The PDK used here is ASAP7 with modified .lib files: the timing, capacitance and power values were changed, while the .lef, .gds and wire RC files are unchanged. All results below are for the modified .lib, and differ from what the original PDK gives.

[src/rtl/sa_pkg.sv]
// -----------------------------------------------------------------------------
// sa_pkg
// Shared definitions for the Streaming-Accurate (SA) multi-lane bitstream
// generator: FSM state encoding, init-mode constants and the accumulator
// midpoint helper.
// -----------------------------------------------------------------------------
package sa_pkg;

  // Generator control states
  typedef enum logic [1:0] {
    ST_IDLE = 2'd0,
    ST_RUN  = 2'd1,
    ST_FIN  = 2'd2
  } sa_state_e;

  // Accumulator init modes, captured at start
  localparam logic SA_MODE_MID  = 1'b0;  // acc starts at L/2
  localparam logic SA_MODE_ZERO = 1'b1;  // acc starts at 0

  // Midpoint 2^(n-1) of an n-bit accumulator
  function automatic int unsigned sa_mid(input int unsigned n);
    return 32'd1 << (n - 32'd1);
  endfunction

endpackage

[src/rtl/sa_acc_lane.sv]
// -----------------------------------------------------------------------------
// sa_acc_lane
// One SA lane: overflow accumulator plus the latched lane value. The emitted
// stream bit is the carry out of acc + k_reg, so the 1s are spread evenly.
// Optional feature macro: SA_ONES_CNT_EN (per-lane count of transferred 1s).
// Ports:
//   clk, rst_n  clock, synchronous active-low reset
//   load        capture k_in and initialise acc (start accepted)
//   init_zero   1: acc starts at 0, 0: acc starts at 2^(N-1)
//   adv         a beat was transferred; step the accumulator
//   k_in        lane value (N bits)
//   bit_out     current stream bit (combinational from registers)
//   ones        count of transferred 1s, or 0 without SA_ONES_CNT_EN
// -----------------------------------------------------------------------------
module sa_acc_lane
  import sa_pkg::*;
#(
  parameter int unsigned N = 7
) (
  input  logic         clk,
  input  logic         rst_n,
  input  logic         load,
  input  logic         init_zero,
  input  logic         adv,
  input  logic [N-1:0] k_in,
  output logic         bit_out,
  output logic [N:0]   ones
);

  localparam logic [N-1:0] MID = N'(sa_mid(N));

  logic [N-1:0] acc_r;
  logic [N-1:0] k_r;
  logic [N:0]   sum_s;

  // The MSB of the widened sum is the carry; the low N bits are the wrapped acc.
  assign sum_s   = {1'b0, acc_r} + {1'b0, k_r};
  assign bit_out = sum_s[N];

  // Accumulator and latched lane value
  always_ff @(posedge clk) begin
    if (!rst_n) begin
      acc_r <= MID;
      k_r   <= {N{1'b0}};
    end else if (load) begin
      acc_r <= init_zero ? {N{1'b0}} : MID;
      k_r   <= k_in;
    end else if (adv) begin
      acc_r <= sum_s[N-1:0];
      k_r   <= k_r;
    end else begin
      acc_r <= acc_r;
      k_r   <= k_r;
    end
  end

`ifdef SA_ONES_CNT_EN
  logic [N:0] ones_r;

  // Count of 1s actually handed to the consumer; at most 2^N so N+1 bits suffice
  always_ff @(posedge clk) begin
    if (!rst_n) begin
      ones_r <= {(N+1){1'b0}};
    end else if (load) begin
      ones_r <= {(N+1){1'b0}};
    end else if (adv) begin
      ones_r <= ones_r + {{N{1'b0}}, bit_out};
    end else begin
      ones_r <= ones_r;
    end
  end

  assign ones = ones_r;
`else
  assign ones = {(N+1){1'b0}};
`endif

endmodule

[src/rtl/sa_multi_stream_gen.sv]
// -----------------------------------------------------------------------------
// sa_multi_stream_gen
// CH-lane Streaming-Accurate bitstream generator. Lane c encodes k[c]/2^N as a
// len-beat stream delivered over a valid/ready handshake, lanes in lock-step.
// Optional feature macro: SA_ONES_CNT_EN (drives ones_cnt; otherwise tied 0).
// Ports:
//   clk, rst_n  clock, synchronous active-low reset (aborts a stream, no done)
//   start       begin a stream; honoured only in IDLE
//   mode        0 = SA midpoint init, 1 = zero init; captured at start
//   len         beats per stream, 0..2^N; captured at start
//   k           lane c value in k[c*N +: N]; captured at start
//   busy        high while streaming
//   out_valid   x_out holds a beat
//   out_ready   consumer accepts the beat
//   x_out       one stream bit per lane
//   done        one-cycle pulse after the last beat (or for len = 0)
//   ones_cnt    per-lane count of transferred 1s, (N+1) bits per lane
// -----------------------------------------------------------------------------
module sa_multi_stream_gen
  import sa_pkg::*;
#(
  parameter int unsigned N  = 7,
  parameter int unsigned CH = 4
) (
  input  logic              clk,
  input  logic              rst_n,
  input  logic              start,
  input  logic              mode,
  input  logic [N:0]        len,
  input  logic [CH*N-1:0]   k,
  output logic              busy,
  output logic              out_valid,
  input  logic              out_ready,
  output logic [CH-1:0]     x_out,
  output logic              done,
  output logic [CH*(N+1)-1:0] ones_cnt
);

  sa_state_e  state_r;
  sa_state_e  state_n;
  logic [N:0] beat_cnt_r;
  logic [N:0] len_r;
  logic       busy_r;
  logic       valid_r;
  logic       done_r;
  logic       load_s;
  logic       adv_s;
  logic       last_s;
  logic       init_zero_s;

  assign init_zero_s = (mode == SA_MODE_ZERO);
  // len_r is never 0 in RUN, so len_r - 1 does not underflow there.
  assign last_s      = (beat_cnt_r == (len_r - {{N{1'b0}}, 1'b1}));

  // Next-state, lane load and beat-advance decode
  always_comb begin
    state_n = state_r;
    load_s  = 1'b0;
    adv_s   = 1'b0;
    case (state_r)
      ST_IDLE: begin
        if (start) begin
          if (len != {(N+1){1'b0}}) begin
            load_s  = 1'b1;
            state_n = ST_RUN;
          end else begin
            state_n = ST_FIN;
          end
        end else begin
          state_n = ST_IDLE;
        end
      end
      ST_RUN: begin
        if (out_ready) begin
          adv_s = 1'b1;
          if (last_s) begin
            state_n = ST_FIN;
          end else begin
            state_n = ST_RUN;
          end
        end else begin
          state_n = ST_RUN;
        end
      end
      ST_FIN: begin
        state_n = ST_IDLE;
      end
      default: begin
        state_n = ST_IDLE;
      end
    endcase
  end

  // State, beat counter, captured length and registered status outputs
  always_ff @(posedge clk) begin
    if (!rst_n) begin
      state_r    <= ST_IDLE;
      beat_cnt_r <= {(N+1){1'b0}};
      len_r      <= {(N+1){1'b0}};
      busy_r     <= 1'b0;
      valid_r    <= 1'b0;
      done_r     <= 1'b0;
    end else begin
      state_r <= state_n;
      busy_r  <= (state_n == ST_RUN);
      valid_r <= (state_n == ST_RUN);
      done_r  <= (state_n == ST_FIN);
      if (load_s) begin
        beat_cnt_r <= {(N+1){1'b0}};
        len_r      <= len;
      end else if (adv_s) begin
        beat_cnt_r <= beat_cnt_r + {{N{1'b0}}, 1'b1};
        len_r      <= len_r;
      end else begin
        beat_cnt_r <= beat_cnt_r;
        len_r      <= len_r;
      end
    end
  end

  assign busy      = busy_r;
  assign out_valid = valid_r;
  assign done      = done_r;

  for (genvar c = 0; c < CH; c++) begin : g_lane
    sa_acc_lane #(.N(N)) u_lane (
      .clk       (clk),
      .rst_n     (rst_n),
      .load      (load_s),
      .init_zero (init_zero_s),
      .adv       (adv_s),
      .k_in      (k[c*N +: N]),
      .bit_out   (x_out[c]),
      .ones      (ones_cnt[c*(N+1) +: (N+1)])
    );
  end

endmodule

[config.mk]
export PLATFORM = asap7
export DESIGN_NAME = sa_multi_stream_gen
export DESIGN_NICKNAME = d
export VERILOG_FILES = /design/src/rtl/sa_pkg.sv /design/src/rtl/sa_acc_lane.sv /design/src/rtl/sa_multi_stream_gen.sv
export SDC_FILE = /design/constraint.sdc
export NUM_CORES = 1
export LEC_CHECK = 0
export BUFFER_PORTS_ARGS = -buffer_cell BUFx2_ASAP7_75t_R
export CAP_MARGIN = 10
export CELL_PAD_IN_SITES_DETAIL_PLACEMENT = 1
export CELL_PAD_IN_SITES_GLOBAL_PLACEMENT = 1
export CORE_ASPECT_RATIO = 1.2
export CORE_MARGIN = 1
export CORE_UTILIZATION = 49
export CORNER = WC
export CTS_CLUSTER_DIAMETER = 30
export DETAILED_ROUTE_END_ITERATION = 6
export PLACE_DENSITY = 0.84
export SYNTH_ARGS = -nofsm -noshare
export SYNTH_HDL_FRONTEND = slang
export SYNTH_HIERARCHICAL = 1
export SYNTH_MINIMUM_KEEP_SIZE = 0
export SYNTH_SLANG_ARGS = --single-unit
export WC_NLDM_LIB_FILES = /design/modified/asap7sc7p5t_AO_RVT_SS_nldm_211120.lib /design/modified/asap7sc7p5t_INVBUF_RVT_SS_nldm_220122.lib /design/modified/asap7sc7p5t_OA_RVT_SS_nldm_211120.lib /design/modified/asap7sc7p5t_SIMPLE_RVT_SS_nldm_211120.lib /design/modified/asap7sc7p5t_SEQ_RVT_SS_nldm_220123.lib
[constraint.sdc]
# times in ps, capacitances in fF
create_clock -name clk -period 1710 [get_ports clk]
set_input_delay 256.5 -clock clk [delete_from_list [all_inputs] [get_ports clk]]
set_output_delay 256.5 -clock clk [all_outputs]
set_load 5 [all_outputs]
[asap7_excerpts/config.mk]
# Some lines of asap7/config.mk
# A value set with ?= is a default, which the design's own settings replace.
export DONT_USE_CELLS          = *x1p*_ASAP7* *xp*_ASAP7*
export DONT_USE_CELLS          += SDF* ICG*
export PLACE_DENSITY ?= 0.60
export MIN_ROUTING_LAYER       ?= M2
export MIN_CLK_ROUTING_LAYER   ?= M4
export MAX_ROUTING_LAYER       ?= M7
[asap7_excerpts/tech.lef]
# Some lines of asap7/lef/asap7_tech_1x_201209.lef
LAYER M2
  TYPE ROUTING ;
  DIRECTION HORIZONTAL ;
  WIDTH 0.018 ;
  PITCH 0.045 0.036 ;
END M2
LAYER M3
  TYPE ROUTING ;
  DIRECTION VERTICAL ;
  PITCH 0.036 ;
  WIDTH 0.018 ;
END M3
LAYER M4
  TYPE ROUTING ;
  DIRECTION HORIZONTAL ;
  PITCH 0.048 ;
  WIDTH 0.024 ;
END M4
LAYER M5
  TYPE ROUTING ;
  DIRECTION VERTICAL ;
  PITCH 0.048 ;
  WIDTH 0.024 ;
END M5
LAYER M6
  TYPE ROUTING ;
  DIRECTION HORIZONTAL ;
  PITCH 0.064 ;
  WIDTH 0.032 ;
END M6
LAYER M7
  TYPE ROUTING ;
  DIRECTION VERTICAL ;
  PITCH 0.064 ;
  WIDTH 0.032 ;
  TYPE ROUTING ;
  DIRECTION VERTICAL ;
END M7
# Some lines of asap7/lef/asap7sc7p5t_28_R_1x_220121a.lef
SITE asap7sc7p5t
  CLASS CORE ;
  SIZE 0.054 BY 0.270 ;
END asap7sc7p5t
[asap7_excerpts/setRC.tcl]
# Some lines of asap7/setRC.tcl
# Resistance in kohm and capacitance in fF, per um of wire. Final timing uses extracted values instead.
set_layer_rc -layer M2 -resistance 4.62311E-02 -capacitance 1.84542E-01
set_layer_rc -layer M3 -resistance 3.63251E-02 -capacitance 1.53955E-01
set_layer_rc -layer M4 -resistance 2.03083E-02 -capacitance 1.89434E-01
set_layer_rc -layer M5 -resistance 1.93005E-02 -capacitance 1.71593E-01
set_layer_rc -layer M6 -resistance 1.18619E-02 -capacitance 1.76146E-01
set_layer_rc -layer M7 -resistance 1.25311E-02 -capacitance 1.47030E-01
set_wire_rc -signal -resistance 3.23151E-02 -capacitance 1.73323E-01
set_wire_rc -clock -resistance 5.13971E-02 -capacitance 1.44549E-01
[asap7_excerpts/modified/cells.lib]
/* modified .lib: these are not the original PDK's values */
/* An excerpt, not the whole library; the values are the modified ones that the flow read. Cells:
   for some kinds of gate, the type with the most instances after synthesis (run 1). It also covers
   part of the worst setup path after synthesis (run 1). Delay tables are given for some arcs of
   that path, cut to the rows and columns near its slews and loads. Where several tables fit an
   arc's edges, the slowest sets its delay; tables that set no delay on this path are left out. The
   other tables are samples, cut to their first index points. Units and nominal conditions, the same
   in each file, are given once. Other cells, attributes and tables are omitted. */
/* /design/modified/asap7sc7p5t_AO_RVT_SS_nldm_211120.lib (modified) */
library (asap7sc7p5t_AO_RVT_SS_nldm_211120) {
  delay_model : table_lookup;
  capacitive_load_unit (1,ff);
  leakage_power_unit : "1pW";
  time_unit : "1ps";
  voltage_unit : "1V";
  nom_voltage : 0.63;
  lu_table_template (delay_template_7x7_x1) {
    variable_1 : input_net_transition;
    variable_2 : total_output_net_capacitance;
  }
  cell (AOI21x1_ASAP7_75t_R) {
    area : 0.11664;
    leakage_power () {
      value : 2459.93;
    }
    pin (Y) {
      direction : output;
      function : "(!A1 * !B) + (!A2 * !B)";
      timing () {
        related_pin : "A1";
        timing_sense : negative_unate;
        timing_type : combinational;
        cell_rise (delay_template_7x7_x1) {
          index_1 ("5, 10, 20");
          index_2 ("0.36, 0.72, 1.44");
          values ( \
            "12.7672, 15.3729, 20.3899", \
            "14.0274, 16.6521, 21.7418", \
            "16.4124, 19.1652, 24.2817" \
          );
        }
      }
    }
    pin (A1) {
      direction : input;
      capacitance : 0.772088;
      rise_capacitance : 0.765607;
      fall_capacitance : 0.772088;
    }
    pin (A2) {
      direction : input;
      capacitance : 0.664014;
      rise_capacitance : 0.664014;
      fall_capacitance : 0.662327;
    }
    pin (B) {
      direction : input;
      capacitance : 0.799762;
      rise_capacitance : 0.799762;
      fall_capacitance : 0.79818;
    }
  }
}
/* /design/modified/asap7sc7p5t_INVBUF_RVT_SS_nldm_220122.lib (modified) */
library (asap7sc7p5t_INVBUF_RVT_SS_nldm_211120) {
  lu_table_template (delay_template_7x7_x1) {
    variable_1 : input_net_transition;
    variable_2 : total_output_net_capacitance;
  }
  power_lut_template (power_template_7x7_x1) {
    variable_1 : input_transition_time;
    variable_2 : total_output_net_capacitance;
  }
  cell (BUFx2_ASAP7_75t_R) {
    area : 0.0729;
    leakage_power () {
      value : 3300.33;
    }
    pin (Y) {
      direction : output;
      function : "A";
      timing () {
        related_pin : "A";
        timing_sense : positive_unate;
        timing_type : combinational;
        cell_rise (delay_template_7x7_x1) {
          index_1 ("80, 160");
          index_2 ("2.88, 5.76, 11.52");
          values ( \
            "67.5141, 80.1629, 104.334", \
            "86.0518, 98.7968, 123.114" \
          );
        }
      }
      internal_power () {
        related_pin : "A";
        rise_power (power_template_7x7_x1) {
          index_1 ("5, 10");
          index_2 ("1.44, 2.88");
          values ( \
            "0.117763, 0.123127", \
            "0.116135, 0.121319" \
          );
        }
      }
    }
    pin (A) {
      direction : input;
      capacitance : 0.43559;
      rise_capacitance : 0.43559;
      fall_capacitance : 0.435482;
    }
  }
  cell (INVx1_ASAP7_75t_R) {
    area : 0.04374;
    leakage_power () {
      value : 1520.39;
    }
    pin (Y) {
      direction : output;
      function : "!A";
    }
    pin (A) {
      direction : input;
      capacitance : 0.486163;
      rise_capacitance : 0.486163;
      fall_capacitance : 0.485614;
    }
  }
  cell (INVx2_ASAP7_75t_R) {
    area : 0.05832;
    pin (Y) {
      direction : output;
      function : "!A";
      timing () {
        related_pin : "A";
        timing_sense : negative_unate;
        timing_type : combinational;
        cell_fall (delay_template_7x7_x1) {
          index_1 ("80, 160");
          index_2 ("5.76, 11.52");
          values ( \
            "48.5033, 68.143", \
            "66.377, 94.2461" \
          );
        }
      }
    }
    pin (A) {
      direction : input;
      capacitance : 0.931862;
      rise_capacitance : 0.931862;
      fall_capacitance : 0.930426;
    }
  }
}
/* /design/modified/asap7sc7p5t_OA_RVT_SS_nldm_211120.lib (modified) */
library (asap7sc7p5t_OA_RVT_SS_nldm_211120) {
  lu_table_template (delay_template_7x7_x1) {
    variable_1 : input_net_transition;
    variable_2 : total_output_net_capacitance;
  }
  power_lut_template (power_template_7x7_x1) {
    variable_1 : input_transition_time;
    variable_2 : total_output_net_capacitance;
  }
  cell (OA211x2_ASAP7_75t_R) {
    area : 0.11664;
    leakage_power () {
      value : 3007.92;
    }
    pin (Y) {
      direction : output;
      function : "(A1 * B * C) + (A2 * B * C)";
      timing () {
        related_pin : "C";
        timing_sense : positive_unate;
        timing_type : combinational;
        when : "(A1 * A2 * B)";
        cell_fall (delay_template_7x7_x1) {
          index_1 ("20, 40, 80");
          index_2 ("1.44, 2.88, 5.76");
          values ( \
            "93.999, 103.815, 119.111", \
            "105.579, 115.339, 130.706", \
            "129.068, 138.705, 154.077" \
          );
        }
      }
      internal_power () {
        related_pin : "C";
        when : "(!A1 * A2 * B)";
        rise_power (power_template_7x7_x1) {
          index_1 ("5, 10, 20");
          index_2 ("1.44, 2.88, 5.76");
          values ( \
            "0.161508, 0.165741, 0.171759", \
            "0.160749, 0.164994, 0.171068", \
            "0.159412, 0.163994, 0.169982" \
          );
        }
      }
    }
    pin (A1) {
      direction : input;
      capacitance : 0.461568;
      rise_capacitance : 0.459055;
      fall_capacitance : 0.461568;
    }
    pin (A2) {
      direction : input;
      capacitance : 0.491031;
      rise_capacitance : 0.491031;
      fall_capacitance : 0.490572;
    }
    pin (B) {
      direction : input;
      capacitance : 0.372241;
      rise_capacitance : 0.372241;
      fall_capacitance : 0.367134;
    }
    pin (C) {
      direction : input;
      capacitance : 0.382659;
      rise_capacitance : 0.382659;
      fall_capacitance : 0.375634;
    }
  }
}
/* /design/modified/asap7sc7p5t_SIMPLE_RVT_SS_nldm_211120.lib (modified) */
library (asap7sc7p5t_SIMPLE_RVT_SS_nldm_211120) {
  lu_table_template (delay_template_7x7_x1) {
    variable_1 : input_net_transition;
    variable_2 : total_output_net_capacitance;
  }
  cell (AND3x1_ASAP7_75t_R) {
    area : 0.08748;
    leakage_power () {
      value : 1733.97;
    }
    pin (Y) {
      direction : output;
      function : "(A * B * C)";
      timing () {
        related_pin : "A";
        timing_sense : positive_unate;
        timing_type : combinational;
        cell_rise (delay_template_7x7_x1) {
          index_1 ("5, 10, 20");
          index_2 ("0.72, 1.44, 2.88");
          values ( \
            "65.3733, 77.2656, 97.8971", \
            "67.8409, 79.6631, 100.354", \
            "73.4973, 85.3543, 106.03" \
          );
        }
      }
    }
    pin (A) {
      direction : input;
      capacitance : 0.521235;
      rise_capacitance : 0.519694;
      fall_capacitance : 0.521235;
    }
    pin (B) {
      direction : input;
      capacitance : 0.485576;
      rise_capacitance : 0.485576;
      fall_capacitance : 0.476885;
    }
    pin (C) {
      direction : input;
      capacitance : 0.484826;
      rise_capacitance : 0.484826;
      fall_capacitance : 0.474455;
    }
  }
  cell (MAJx2_ASAP7_75t_R) {
    area : 0.13122;
    leakage_power () {
      value : 3686.19;
    }
    pin (Y) {
      direction : output;
      function : "(A * B) + (A * C) + (B * C)";
      timing () {
        related_pin : "A";
        timing_sense : positive_unate;
        timing_type : combinational;
        cell_rise (delay_template_7x7_x1) {
          index_1 ("5, 10");
          index_2 ("1.44, 2.88, 5.76");
          values ( \
            "38.6862, 45.8714, 58.314", \
            "40.5472, 47.7124, 60.1702" \
          );
        }
      }
    }
    pin (A) {
      direction : input;
      capacitance : 0.544762;
      rise_capacitance : 0.544482;
      fall_capacitance : 0.544762;
    }
    pin (B) {
      direction : input;
      capacitance : 1.02531;
      rise_capacitance : 1.01707;
      fall_capacitance : 1.02531;
    }
    pin (C) {
      direction : input;
      capacitance : 0.864969;
      rise_capacitance : 0.864969;
      fall_capacitance : 0.863296;
    }
  }
  cell (NAND2x1_ASAP7_75t_R) {
    area : 0.08748;
    leakage_power () {
      value : 2366.17;
    }
    pin (Y) {
      direction : output;
      function : "(!A) + (!B)";
      timing () {
        related_pin : "A";
        timing_sense : negative_unate;
        timing_type : combinational;
        cell_fall (delay_template_7x7_x1) {
          index_1 ("40, 80, 160");
          index_2 ("0.72, 1.44");
          values ( \
            "28.7723, 35.2143", \
            "36.6213, 45.1311", \
            "45.3251, 57.5209" \
          );
        }
      }
    }
    pin (A) {
      direction : input;
      capacitance : 0.712172;
      rise_capacitance : 0.712172;
      fall_capacitance : 0.687163;
    }
    pin (B) {
      direction : input;
      capacitance : 0.711822;
      rise_capacitance : 0.711751;
      fall_capacitance : 0.711822;
    }
  }
  cell (NOR2x1_ASAP7_75t_R) {
    area : 0.08748;
    leakage_power () {
      value : 2664.48;
    }
    pin (Y) {
      direction : output;
      function : "(!A * !B)";
      timing () {
        related_pin : "A";
        timing_sense : negative_unate;
        timing_type : combinational;
        cell_rise (delay_template_7x7_x1) {
          index_1 ("5, 10");
          index_2 ("0.72, 1.44");
          values ( \
            "28.1683, 37.5615", \
            "31.4651, 40.928" \
          );
        }
      }
    }
    pin (A) {
      direction : input;
      capacitance : 0.742762;
      rise_capacitance : 0.721343;
      fall_capacitance : 0.742762;
    }
    pin (B) {
      direction : input;
      capacitance : 0.754967;
      rise_capacitance : 0.754967;
      fall_capacitance : 0.753605;
    }
  }
  cell (OR3x1_ASAP7_75t_R) {
    area : 0.08748;
    leakage_power () {
      value : 2319.36;
    }
    pin (Y) {
      direction : output;
      function : "(A) + (B) + (C)";
    }
    pin (A) {
      direction : input;
      capacitance : 0.543687;
      rise_capacitance : 0.543687;
      fall_capacitance : 0.542955;
    }
    pin (B) {
      direction : input;
      capacitance : 0.505794;
      rise_capacitance : 0.499266;
      fall_capacitance : 0.505794;
    }
    pin (C) {
      direction : input;
      capacitance : 0.50631;
      rise_capacitance : 0.497465;
      fall_capacitance : 0.50631;
    }
  }
  cell (OR4x1_ASAP7_75t_R) {
    area : 0.10206;
    pin (Y) {
      direction : output;
      function : "(A) + (B) + (C) + (D)";
      timing () {
        related_pin : "D";
        timing_sense : positive_unate;
        timing_type : combinational;
        cell_fall (delay_template_7x7_x1) {
          index_1 ("5, 10");
          index_2 ("0.72, 1.44");
          values ( \
            "110.351, 122.566", \
            "112.346, 124.586" \
          );
        }
      }
    }
    pin (A) {
      direction : input;
      capacitance : 0.548448;
      rise_capacitance : 0.548448;
      fall_capacitance : 0.545658;
    }
    pin (B) {
      direction : input;
      capacitance : 0.504781;
      rise_capacitance : 0.498446;
      fall_capacitance : 0.504781;
    }
    pin (C) {
      direction : input;
      capacitance : 0.500794;
      rise_capacitance : 0.492968;
      fall_capacitance : 0.500794;
    }
    pin (D) {
      direction : input;
      capacitance : 0.519697;
      rise_capacitance : 0.510138;
      fall_capacitance : 0.519697;
    }
  }
  cell (TIELOx1_ASAP7_75t_R) {
    area : 0.04374;
    leakage_power () {
      value : 2.39534;
    }
    pin (L) {
      direction : output;
      function : "0";
    }
  }
  cell (XNOR2x2_ASAP7_75t_R) {
    area : 0.16038;
    leakage_power () {
      value : 4559.14;
    }
    pin (Y) {
      direction : output;
      function : "(A * B) + (!A * !B)";
      timing () {
        related_pin : "A";
        timing_sense : positive_unate;
        timing_type : combinational;
        when : "B";
        cell_rise (delay_template_7x7_x1) {
          index_1 ("5, 10, 20");
          index_2 ("1.44, 2.88");
          values ( \
            "40.9269, 48.48", \
            "42.6254, 50.1811", \
            "45.973, 53.5149" \
          );
        }
      }
    }
    pin (A) {
      direction : input;
      capacitance : 0.857081;
      rise_capacitance : 0.856308;
      fall_capacitance : 0.857081;
    }
    pin (B) {
      direction : input;
      capacitance : 0.815851;
      rise_capacitance : 0.815851;
      fall_capacitance : 0.734966;
    }
  }
}
/* /design/modified/asap7sc7p5t_SEQ_RVT_SS_nldm_220123.lib (modified) */
library (asap7sc7p5t_SEQ_RVT_SS_nldm_220123) {
  lu_table_template (delay_template_7x7) {
    variable_1 : input_net_transition;
    variable_2 : total_output_net_capacitance;
  }
  power_lut_template (passive_power_template_7x1) {
    variable_1 : input_transition_time;
  }
  cell (DFFHQNx1_ASAP7_75t_R) {
    area : 0.2916;
    leakage_power () {
      value : 5289.04;
    }
    pin (QN) {
      direction : output;
      function : "IQN";
      timing () {
        related_pin : "CLK";
        timing_sense : non_unate;
        timing_type : rising_edge;
        cell_rise (delay_template_7x7) {
          index_1 ("5, 10, 20");
          index_2 ("0.72, 1.44, 2.88");
          values ( \
            "75.0939, 83.4228, 97.061", \
            "77.0635, 85.3868, 99.0314", \
            "81.075, 89.3929, 103.032" \
          );
        }
      }
    }
    pin (CLK) {
      direction : input;
      capacitance : 0.451104;
      rise_capacitance : 0.451033;
      fall_capacitance : 0.451104;
      internal_power () {
        when : "(!D * !QN)";
        fall_power (passive_power_template_7x1) {
          index_1 ("5, 10");
          values ( \
            "0.622797, 0.619895" \
          );
        }
      }
    }
    pin (D) {
      direction : input;
      capacitance : 0.529973;
      rise_capacitance : 0.529973;
      fall_capacitance : 0.523844;
    }
    ff (IQN,IQNN) {
      clocked_on : "CLK";
      next_state : "!D";
    }
  }
}
Results with the modified .lib:
==> Use of the excerpt's cells after synthesis (run 1) <==
{ "synth_cell_usage": {"columns": ["lib_cell", "n", "area_um2"], "rows": [
  ["BUFx2", 85, 6.196],
  ["DFFHQNx1", 74, 21.578],
  ["OA211x2", 46, 5.365],
  ["INVx1", 42, 1.837],
  ["NAND2x1", 39, 3.412],
  ["AND3x1", 33, 2.887],
  ["OR3x1", 26, 2.274],
  ["XNOR2x2", 21, 3.368],
  ["AOI21x1", 17, 1.983],
  ["MAJx2", 16, 2.100],
  ["OR4x1", 10, 1.021],
  ["NOR2x1", 4, 0.350],
  ["TIELOx1", 4, 0.175],
  ["INVx2", 1, 0.058],
  ["other types (26)", 167, 20.558],
  ["total", 585, 73.162]
]} }

==> Slew, load and delay along the worst setup path after synthesis (run 1) <==
OpenSTA, ideal clock, no wires.
{ "synth_path_start": {"kind": "input to register", "port_arrival_ps": 256.5} }
{ "synth_arcs": {"columns": ["lib_cell", "arc", "edge_in_out", "input_transition_ps", "fanout", "output_load_fF", "arc_delay_ps"], "rows": [
  ["OR4x1", "D -> Y", "fall -> fall", 0.0, 1, 0.47, 104.1],
  ["OR5x1", "E -> Y", "fall -> fall", 38.2, 4, 2.75, 181.9],
  ["NAND2x2", "B -> Y", "fall -> rise", 92.4, 7, 4.92, 81.1],
  ["INVx2", "A -> Y", "rise -> fall", 94.7, 18, 9.76, 66.5],
  ["INVx1", "A -> Y", "fall -> rise", 75.1, 9, 5.15, 72.1],
  ["BUFx2", "A -> Y", "rise -> rise", 97.3, 10, 5.38, 82.5],
  ["NAND2x1", "A -> Y", "rise -> fall", 58.8, 1, 0.38, 28.9],
  ["OA211x2", "C -> Y", "fall -> fall", 33.7, 1, 0.44, 95.1],
  ["BUFx2", "A -> Y", "fall -> fall", 30.2, 1, 0.52, 43.3]
]} }
{ "synth_capture": {"arrival_time_ps": 1012.0, "t_required_ps": 1699.8, "slack_ps": 687.8} }

Results with the modified .lib:
==> results of run 1 <==
## cell usage after synthesis (2+ instances only)
cell       n  area (um2)
AOI21x1   17        1.98
OR2x2      9       0.787
XNOR2x2   21        3.37
MAJx2     16        2.10
OAI21x1   16        1.87
OR4x1     10        1.02
AND2x4    10        1.46
INVx1     42        1.84
FAx1       4       0.816
AND4x1     7       0.714
AND5x1     6       0.700
AND3x1    33        2.89
OA21x2    15        1.53
DFFHQNx1  74        21.6
XOR2x2     6       0.962
OR3x1     26        2.27
NOR2x1     4       0.350
AO21x1     7       0.612
NOR3x1     2       0.321
NAND2x1   39        3.41
OA221x2    4       0.933
AO221x2    8        1.28
BUFx6f     8        1.17
AND2x2    17        1.49
OR5x1      6       0.700
OR2x4      4       0.467
OA22x2     8        1.17
XNOR2x1    4       0.700
TIELOx1    4       0.175
BUFx3     13        1.14
BUFx2     85        6.20
OA33x2     4       0.583
AND4x2     4       0.467
OA211x2   46        5.37
## final timing paths
path,start,to,slack [ps],cells past startpoint
setup reg to reg,state_r[0],g_lane[3].u_lane/acc_r[4],834,6
hold reg to reg,len_r[2],len_r[2],132,2
setup / recovery,len[7],g_lane[3].u_lane/acc_r[4],596,8
hold / removal,len_r[2],len_r[2],132,2
## kinds of logic (layout without fill, tap and decap cells)
family | Yosys count | count (layout) | share of synthesized area
other cells | 4 | 32 | 0.00239
xor+xnor | 31 | 31 | 0.0688
simple gates | 178 | 178 | 0.235
compound gates | 128 | 128 | 0.215
buf+inv | 150 | 108 | 0.144
flops | 74 | 74 | 0.295
fa+ha+maj | 20 | 20 | 0.0399
## metal layers
| metal | up-vias | GRT usage |
|---|---|---|
| M7 | - | 0 |
| M6 | 0 | 0 |
| M5 | 0 | 0.0270 |
| M4 | 48 | 0.0263 |
| M3 | 198 | 0.182 |
| M2 | 2656 | 0.160 |
| M1 | 1897 | - |
## power groups by stage
stage	combinational, uW	sequential, uW	clock (uW)
after CTS	23.7	63.3	24.4
after global placement	23.2	65.6	0
after global routing	24.8	63.6	25.9
final	23.7	63.3	24.2
after detailed placement	23.6	65.7	0
after floorplan	24.7	64.3	0
## through the flow
stage | utilization | total power [uW]
2_1_floorplan | - | 89.0
3_3_place_gp | 0.491 | 88.8
3_5_place_dp | 0.491 | 89.3
4_1_cts | 0.503 | 111
5_1_grt | 0.503 | 114
6_report | 0.503 | 111
## cell type report
cell class | instances | area, um2
clock buffers | 9 | 0.919
clock inverters | 7 | 0.831
fillers | 998 | 73.2
inverters | 43 | 1.91
multi-input cells | 357 | 40.9
flip-flops and latches | 74 | 21.6
well taps | 98 | 2.86
tie cells | 32 | 1.40
repair buffers | 49 | 3.60
## flip-flops by register name, indices dropped and copies added, names as in the netlist
signal	count
g_lane.u_lane/k_r	28
g_lane.u_lane/acc_r	28
len_r	8
state_r	2
beat_cnt_r	8
## tightest hold or removal path, cell delays in order (launching register included)
cell and delay [ps]:
DFFHQNx1 104, INVx1 23, AO32x1 35
==> run metrics, run 1 <==
gr usage total=0.0816; Die X=around 13 um; Initial Util=0.497; I/O pin total=80; Clock Latency Late Sink=123 ps; fin crit period=between 1000 and 1500 ps; CTS buffer count=9; placed wire-length estimate=1020 um; setup tns final=0 ps; via count=4799; CP endpoint kind=register; GRT overflow=0; DP Cell Count=653; Synth Cell Area=between 70 and 80 um2; most frequent cells in the layout=74 x DFFHQNx1, 47 x BUFx2, 46 x OA211x2; CP top delay family=simple AND/OR/NAND/NOR gates; WHS=approximately 130 ps; PwrDens=about 1500 nW/um2; Setup CP Type=in -> reg; CP max stage cell=OR5x1; largest net degree at the start of global routing=34; Post-DRT Antenna Nets=0; P_leak=between 1 and 1.5 uW; predominant post-synthesis flop cell=DFFHQNx1; max-cap check violation count=0; port bufs=47; final WL=~1300 um; buffers plus inverters on the worst setup path=3; final slew viol count=0; Peak VDD IR=541 uV; Die Height=approximately 15 um; Initial DRC Count=about 120; fmax=around 900 MHz; Placement Rows=49; outcome=completed; Final Worst Setup Slack=approximately 600 ps; Avg Inst Size Synth=0.125 um2; Slew headroom=0.283; Clock power frac=0.218; Seq pwr share=0.569; Root Driver=BUFx4; Seq cells post-synth=between 70 and 80; Sw Share=0.262; post-synthesis cell type count=40; M4 WL post-DR=between 80 and 90 um; hold buffers post-CTS=0; drt first pass iters=3; synthesized instance count=585; M3 routed WL=695 um; n_diodes=0; Post-CTS Setup Bufs=0; Max stage delay on crit path=around 190 ps; Top Metal Used=M5; worst hold path class=reg -> reg; vias per inst=slightly above 7; Hold Fails Final Rpt=0; first-pass GRT wire length=about 2200 um; CTS sink cnt=74; RSZ-0062 raised after global routing=false; Setup violations, final=0; detailed-routing wirelength on M2=around 490 um; crit path launch type=input port; Final Wtd Congestion=between 0.5 and 0.6; cell-internal power=80.7 uW; share of cells above drive strength 1=0.422; post-CTS sizing=0; H-tree Lvls=3; critical path arrival=roughly 1200 ps; Area Overhead vs Synth=1.14%; CP cell instances=BUFx2, OR4x1, OR5x1, NAND2x2, INVx2, INVx1, AND2x2, AND3x1; TritonCTS clock tree=built; WP data required=1803 ps; Final Cycle Share=0.651; post-route insts no fill=between 600 and 700; design area=around 74 um2; setup slack at placement=around 470 ps; number of global-route vias before repair=4815; Clock Path Buffers=2; Avg WL per Cell=1.97 um; Setup Skew=8.34 ps; # DRC=0; sequential fraction of the synthesis area=0.295; asr flop ratio synth=0; YS warnings=36; commonest non-fill, non-tap cell in the layout=DFFHQNx1; Combinational Power Share=0.213; CP max FO=18; Clock transition at path regs=around 49 ps; core region area=around 150 um2; reported net switching power=approximately 29 uW; Die ar.=202 um2; post-placement cell area=between 70 and 80 um2; Nets=slightly above 600; Worst-Margin Slew=between 200 and 250 ps
Note: power is estimated with default switching activity, not from simulation.
==> inputs of run 2 (changes only) <==
--- a/config.mk
+++ b/config.mk
@@ -11,11 +11,11 @@
 export CELL_PAD_IN_SITES_GLOBAL_PLACEMENT = 1
 export CORE_ASPECT_RATIO = 1.2
 export CORE_MARGIN = 1
-export CORE_UTILIZATION = 49
+export CORE_UTILIZATION = 41
 export CORNER = WC
 export CTS_CLUSTER_DIAMETER = 30
 export DETAILED_ROUTE_END_ITERATION = 6
-export PLACE_DENSITY = 0.84
+export PLACE_DENSITY = 0.75
 export SYNTH_ARGS = -nofsm -noshare
 export SYNTH_HDL_FRONTEND = slang
 export SYNTH_HIERARCHICAL = 1
==> constraint.sdc (replaced) <==
# times in ps, capacitances in fF
create_clock -name clk -period 1000 [get_ports clk]
set_input_delay 150 -clock clk [delete_from_list [all_inputs] [get_ports clk]]
set_output_delay 150 -clock clk [all_outputs]
set_load 5 [all_outputs]
Results with the modified .lib:
==> run 2 against run 1 <==
  * Clock power rose by 62%
  * Power rose by 68%
  * Combinational power rose by 68%
  * Non-clock buffer count rose by 6
  * Critical path depth fell by 1
  * Worst hold slack got worse by 60 ps
  * Largest power group unchanged
  * Flip-flop and latch count did not move
  * Count of clock-buffer cells in the layout did not move
  * Die area rose by 17%
  * Routed wire length barely moved
  * Register-to-register slack got worse by 620 ps
==> run metrics, run 2 (synthesized netlist as in run 1, its figures left out) <==
first-pass GRT wire length=2150 um (-1.3%); largest net degree at the start of global routing=28 (-18%); Hold Fails Final Rpt=0 (unchanged); via count=4794 (-0.10%); Clock Latency Late Sink=123 ps (about the same); worst hold path class=in -> reg; Worst-Margin Slew=174 ps (-55.2 ps); Setup CP Type=reg -> out; Area Overhead vs Synth=1.71%; Post-DRT Antenna Nets=0 (unchanged); Initial Util=0.421 (-0.0763); Placement Rows=53 (+8.2%); CP endpoint kind=output pin; Final Cycle Share=0.906; critical path arrival=756 ps (-450 ps); DP Cell Count=667 (+2.1%); Nets=617 (+0.98%); share of cells above drive strength 1=0.427 (+0.00502); CP max FO=4 (-14); CTS buffer count=9 (unchanged); WHS=71.1 ps (-60.5 ps); Peak VDD IR=640 uV (+18%); setup tns final=0 ps (unchanged); GRT overflow=0 (unchanged); post-CTS sizing=0 (unchanged); gr usage total=0.0693 (-0.0123); Root Driver=BUFx4; Setup violations, final=0 (unchanged); Die X=14.2 um (+7.9%); number of global-route vias before repair=4773 (-0.87%); Clock transition at path regs=48 ps (about the same); commonest non-fill, non-tap cell in the layout=DFFHQNx1; fin crit period=a little over 900 ps; CP top delay family=simple AND/OR/NAND/NOR gates; Final Wtd Congestion=0.532 (-1.0%); # DRC=0 (unchanged); Die ar.=236 um2 (+17%); PwrDens=2510 nW/um2 (+67%); final WL=1320 um (about the same); Final Worst Setup Slack=94.0 ps (-502 ps); port bufs=47 (unchanged); RSZ-0062 raised after global routing=false; final slew viol count=0 (unchanged); biggest regs=g_lane.u_lane/acc_r (28), g_lane.u_lane/k_r (28); I/O pin total=80 (unchanged); drt first pass iters=3 (unchanged); H-tree Lvls=3 (unchanged); crit path launch type=register; Clock Path Buffers=2 (unchanged); hold buffers post-CTS=0 (unchanged); FF/Latch Area=21.6 um2 (unchanged); Slew headroom=0.455 (+0.173); Multi-input gate area=40.9 um2 (unchanged); fmax=roughly 1100 MHz; Post-CTS Setup Bufs=0 (unchanged); P_leak=1.36 uW (+0.93%); most frequent cells in the layout=74 x DFFHQNx1, 47 x BUFx2, 46 x OA211x2; CP max stage cell=OR5x1; vias per inst=7.03 (-2.0%); outcome=completed; fillcell total=1122 (+12%); Avg WL per Cell=1.93 um (-2.0%); CP cell instances=AND2x2, OR5x1, AND4x2, MAJx2, AOI21x1, AO21x1, BUFx2; TritonCTS clock tree=built; post-route insts no fill=682 (+1.9%); max-cap check violation count=0 (unchanged); buffers plus inverters on the worst setup path=1 (-2); setup slack at placement=38.6 ps (-436 ps); placed wire-length estimate=1020 um (+0.34%); WP data required=850 ps (-953 ps); Die Height=16.6 um (+8.1%); CTS sink cnt=74 (unchanged); Max stage delay on crit path=145 ps (-42 ps); Util after Layout=0.428 (-0.0748); n_diodes=0 (unchanged); core region area=174 um2 (+18%); Initial DRC Count=111 (-5.1%); Setup Skew=8.78 ps (+0.436 ps)
-- run 2: cell types whose count changed in the layout (fill, tap and decap cells not counted), sizes merged --
cell / before / now
CKINVDC: 1 / 0
BUF: 58 / 64
-- run 2: metal layers --
metal | GRT usage | vias up | wire length, um
M7 | 0 | - | 0
M6 | 0 | 0 | 0
M5 | 0.0266 | 0 | 52
M4 | 0.0231 | 57 | 88
M3 | 0.147 | 171 | 684
M2 | 0.141 | 2654 | 490
M1 | - | 1912 | -
-- run 2: layout make-up --
type | instances | share of cell area
Clock buffer | 9 | 0.0123
Clock inverter | 6 | 0.00666
Inverter | 43 | 0.0257
Multi-Input combinational cell | 357 | 0.550
Sequential cell | 74 | 0.290
Tap cell | 106 | 0.0415
Tie cell | 32 | 0.0188
Timing Repair Buffer | 55 | 0.0554
-- run 2: power breakdown --
part | internal [uW] | switching, uW
clock | 14.4 | 24.8
combinational | 21.2 | 17.7
sequential | 101 | 6.13
-- run 2: path summary, 6_finish.rpt --
| path | from | endpoint | slack [ps] | depth (start not counted) |
|---|---|---|---|---|
| min reg2reg | len_r[2] | len_r[2] | 134 | 2 |
| max reg2reg | beat_cnt_r[0] | beat_cnt_r[7] | 210 | 5 |
| max | g_lane[2].u_lane/acc_r[1] | x_out[2] | 94 | 7 |
| min | len[2] | len_r[2] | 71 | 2 |
-- run 2: metrics by stage --
step	power, uW	instance area [um2]
global placement	151	73.0
global route	193	74.4
detailed placement	152	73.0
finish	187	74.4
floorplan	151	74.4
CTS	188	74.4
==> inputs of run 3 (changes only) <==
--- a/config.mk
+++ b/config.mk
@@ -5,16 +5,16 @@
 export SDC_FILE = /design/constraint.sdc
 export NUM_CORES = 1
 export LEC_CHECK = 0
-export BUFFER_PORTS_ARGS = -buffer_cell BUFx2_ASAP7_75t_R
 export CAP_MARGIN = 10
 export CELL_PAD_IN_SITES_DETAIL_PLACEMENT = 1
 export CELL_PAD_IN_SITES_GLOBAL_PLACEMENT = 1
 export CORE_ASPECT_RATIO = 1.2
 export CORE_MARGIN = 1
-export CORE_UTILIZATION = 41
+export CORE_UTILIZATION = 45
 export CORNER = WC
 export CTS_CLUSTER_DIAMETER = 30
 export DETAILED_ROUTE_END_ITERATION = 6
+export DONT_BUFFER_PORTS = 1
 export PLACE_DENSITY = 0.75
 export SYNTH_ARGS = -nofsm -noshare
 export SYNTH_HDL_FRONTEND = slang
Results with the modified .lib:
==> run 3 against run 2 <==
  * Sequential share of layout area increased by 1.5 points
  * Flip-flop and latch count stayed put
  * Register-to-register slack got worse by 17 ps
  * Via count shrank 4.0%
  * Global-route usage increased by 0.56 points
  * Critical path depth is 1 lower
  * Routed wire length did not move
==> run metrics, run 3 (synthesized netlist as in run 1, its figures left out) <==
n_diodes=0 (unchanged); Worst-Margin Slew=189 ps (+14.2 ps); max-cap check violation count=0 (unchanged); placed wire-length estimate=989 um (-2.9%); outcome=completed; fin crit period=886 ps (-19.9 ps); Initial Util=0.458 (+0.0368); Die ar.=218 um2 (-7.8%); final WL=1320 um (unchanged); Post-CTS Setup Bufs=0 (unchanged); Util after Layout=0.443 (+0.0148); Clock Path Buffers=2 (unchanged); P_leak=1.27 uW (-6.7%); core region area=160 um2 (-8.1%); Post-DRT Antenna Nets=0 (unchanged); fillcell total=1045 (-6.9%); number of global-route vias before repair=4657 (-2.4%); CTS sink cnt=74 (unchanged); Reg2Reg Capture Point=g_lane[3].u_lane/acc_r[6]; Total Power=184 uW (-1.4%); Setup Skew=8.49 ps (-0.284 ps); hold buffers post-CTS=0 (unchanged); Setup CP Type=reg -> out; Die Height=16.0 um (-4.0%); fmax=1130 MHz (+2.2%); critical path arrival=736 ps (-20 ps); r2r worst-path depth=7 (+2); worst hold path class=in -> reg; most frequent cells in the layout=74 x DFFHQNx1, 46 x OA211x2, 41 x INVx1; Hold Fails Final Rpt=0 (unchanged); first-pass GRT wire length=2130 um (-0.88%); Clock Latency Late Sink=123 ps (about the same); H-tree Lvls=3 (unchanged); RSZ-0062 raised after global routing=false; largest net degree at the start of global routing=51 (+82%); Final Cycle Share=0.886 (-0.0199); gr usage total=0.0749 (+0.00559); share of cells above drive strength 1=0.375 (-0.0521); Worst R2R Setup Slack=194 ps (-17 ps); CP endpoint kind=output pin; post-CTS sizing=0 (unchanged); Avg WL per Cell=2.09 um (+8.3%); Setup violations, final=0 (unchanged); drt first pass iters=4 (+1); commonest non-fill, non-tap cell in the layout=DFFHQNx1; # DRC=0 (unchanged); Nets=568 (-7.9%); Area Overhead vs Synth=-3.25%; TritonCTS clock tree=built; CP max FO=6 (+2); Peak VDD IR=537 uV (-16%); crit path launch type=register; Die X=13.6 um (-3.9%); Critical Path Start=g_lane[0].u_lane/k_r[2]; WP data required=850 ps (about the same); via count=4604 (-4.0%); worst r2r src=state_r[1]; vias per inst=7.31 (+4.0%); port bufs=0 (-100%); setup tns final=0 ps (unchanged); PwrDens=2610 nW/um2 (+3.7%); Placement Rows=51 (-3.8%); CP endpoint=x_out[0]; CTS buffer count=9 (unchanged); Initial DRC Count=97 (-13%); Clock transition at path regs=46 ps (-2 ps); Final Wtd Congestion=0.555 (+4.3%); GRT overflow=0 (unchanged); final slew viol count=0 (unchanged); biggest regs=g_lane.u_lane/acc_r (28), g_lane.u_lane/k_r (28); Root Driver=BUFx4; Slew headroom=0.411 (-0.0444); I/O pin total=80 (unchanged)
[run 3: changes by cell type in the layout (fill, tap and decap cells not counted), sizes merged]
| cell | before | now |
|---|---|---|
| BUF | 64 | 18 |
| INV | 49 | 47 |
[run 3: how the worst min path moves through the flow]
stage | start | end | depth (start not counted)
5_1_grt | len[2] | len_r[2] | 1
2_1_floorplan | state_r[0] | state_r[0] | 2
6_report | len[2] | len_r[2] | 1
3_3_place_gp | len_r[2] | len_r[2] | 2
3_5_place_dp | len_r[2] | len_r[2] | 2
4_1_cts | rst_n | state_r[0] | 2
[run 3: per-stage QoR]
stage          cells  worst slack, ps  hold WS, ps  cell area (um2)
5_1_grt          630             83.2         21.6             70.8
6_report         630              114         33.1             70.8
3_5_place_dp     614             78.3          135             69.3
3_3_place_gp     614             99.5          127             69.3
4_1_cts          630              105         22.2             70.8
2_1_floorplan    613             84.3          145             74.4
[run 3: final cells by class]
type | instances | area [um2] | share of cell area
Tie cell | 32 | 1.40 | 0.0198
Multi-Input combinational cell | 357 | 40.9 | 0.578
Sequential cell | 74 | 21.6 | 0.305
Timing Repair Buffer | 6 | 0.525 | 0.00742
Clock inverter | 4 | 0.277 | 0.00391
Tap cell | 102 | 2.97 | 0.0420
Clock buffer | 12 | 1.22 | 0.0173
Inverter | 43 | 1.91 | 0.0270
[run 3: where the power goes]
| part | internal (uW) | switching, uW | leakage (uW) |
|---|---|---|---|
| Combinational | 19.4 | 16.3 | 0.886 |
| Clock | 16.1 | 23.7 | 0.0430 |
| Sequential | 101 | 6.20 | 0.337 |
[run 3: routing by layer]
layer | share of wire | global-route usage | routed length [um]
M7 | 0 | 0 | 0
M6 | 0 | 0 | 0
M5 | 0.040 | 0.0290 | 52
M4 | 0.074 | 0.0298 | 97
M3 | 0.52 | 0.157 | 683
M2 | 0.37 | 0.148 | 481
[run 3: critical path, cell delays in order, from the launching register on]
cell and delay, ps:
DFFHQNx1 127, AND2x4 107, OR5x1 147, AND4x2 89, MAJx2 60, AOI21x1 19, AO21x1 62
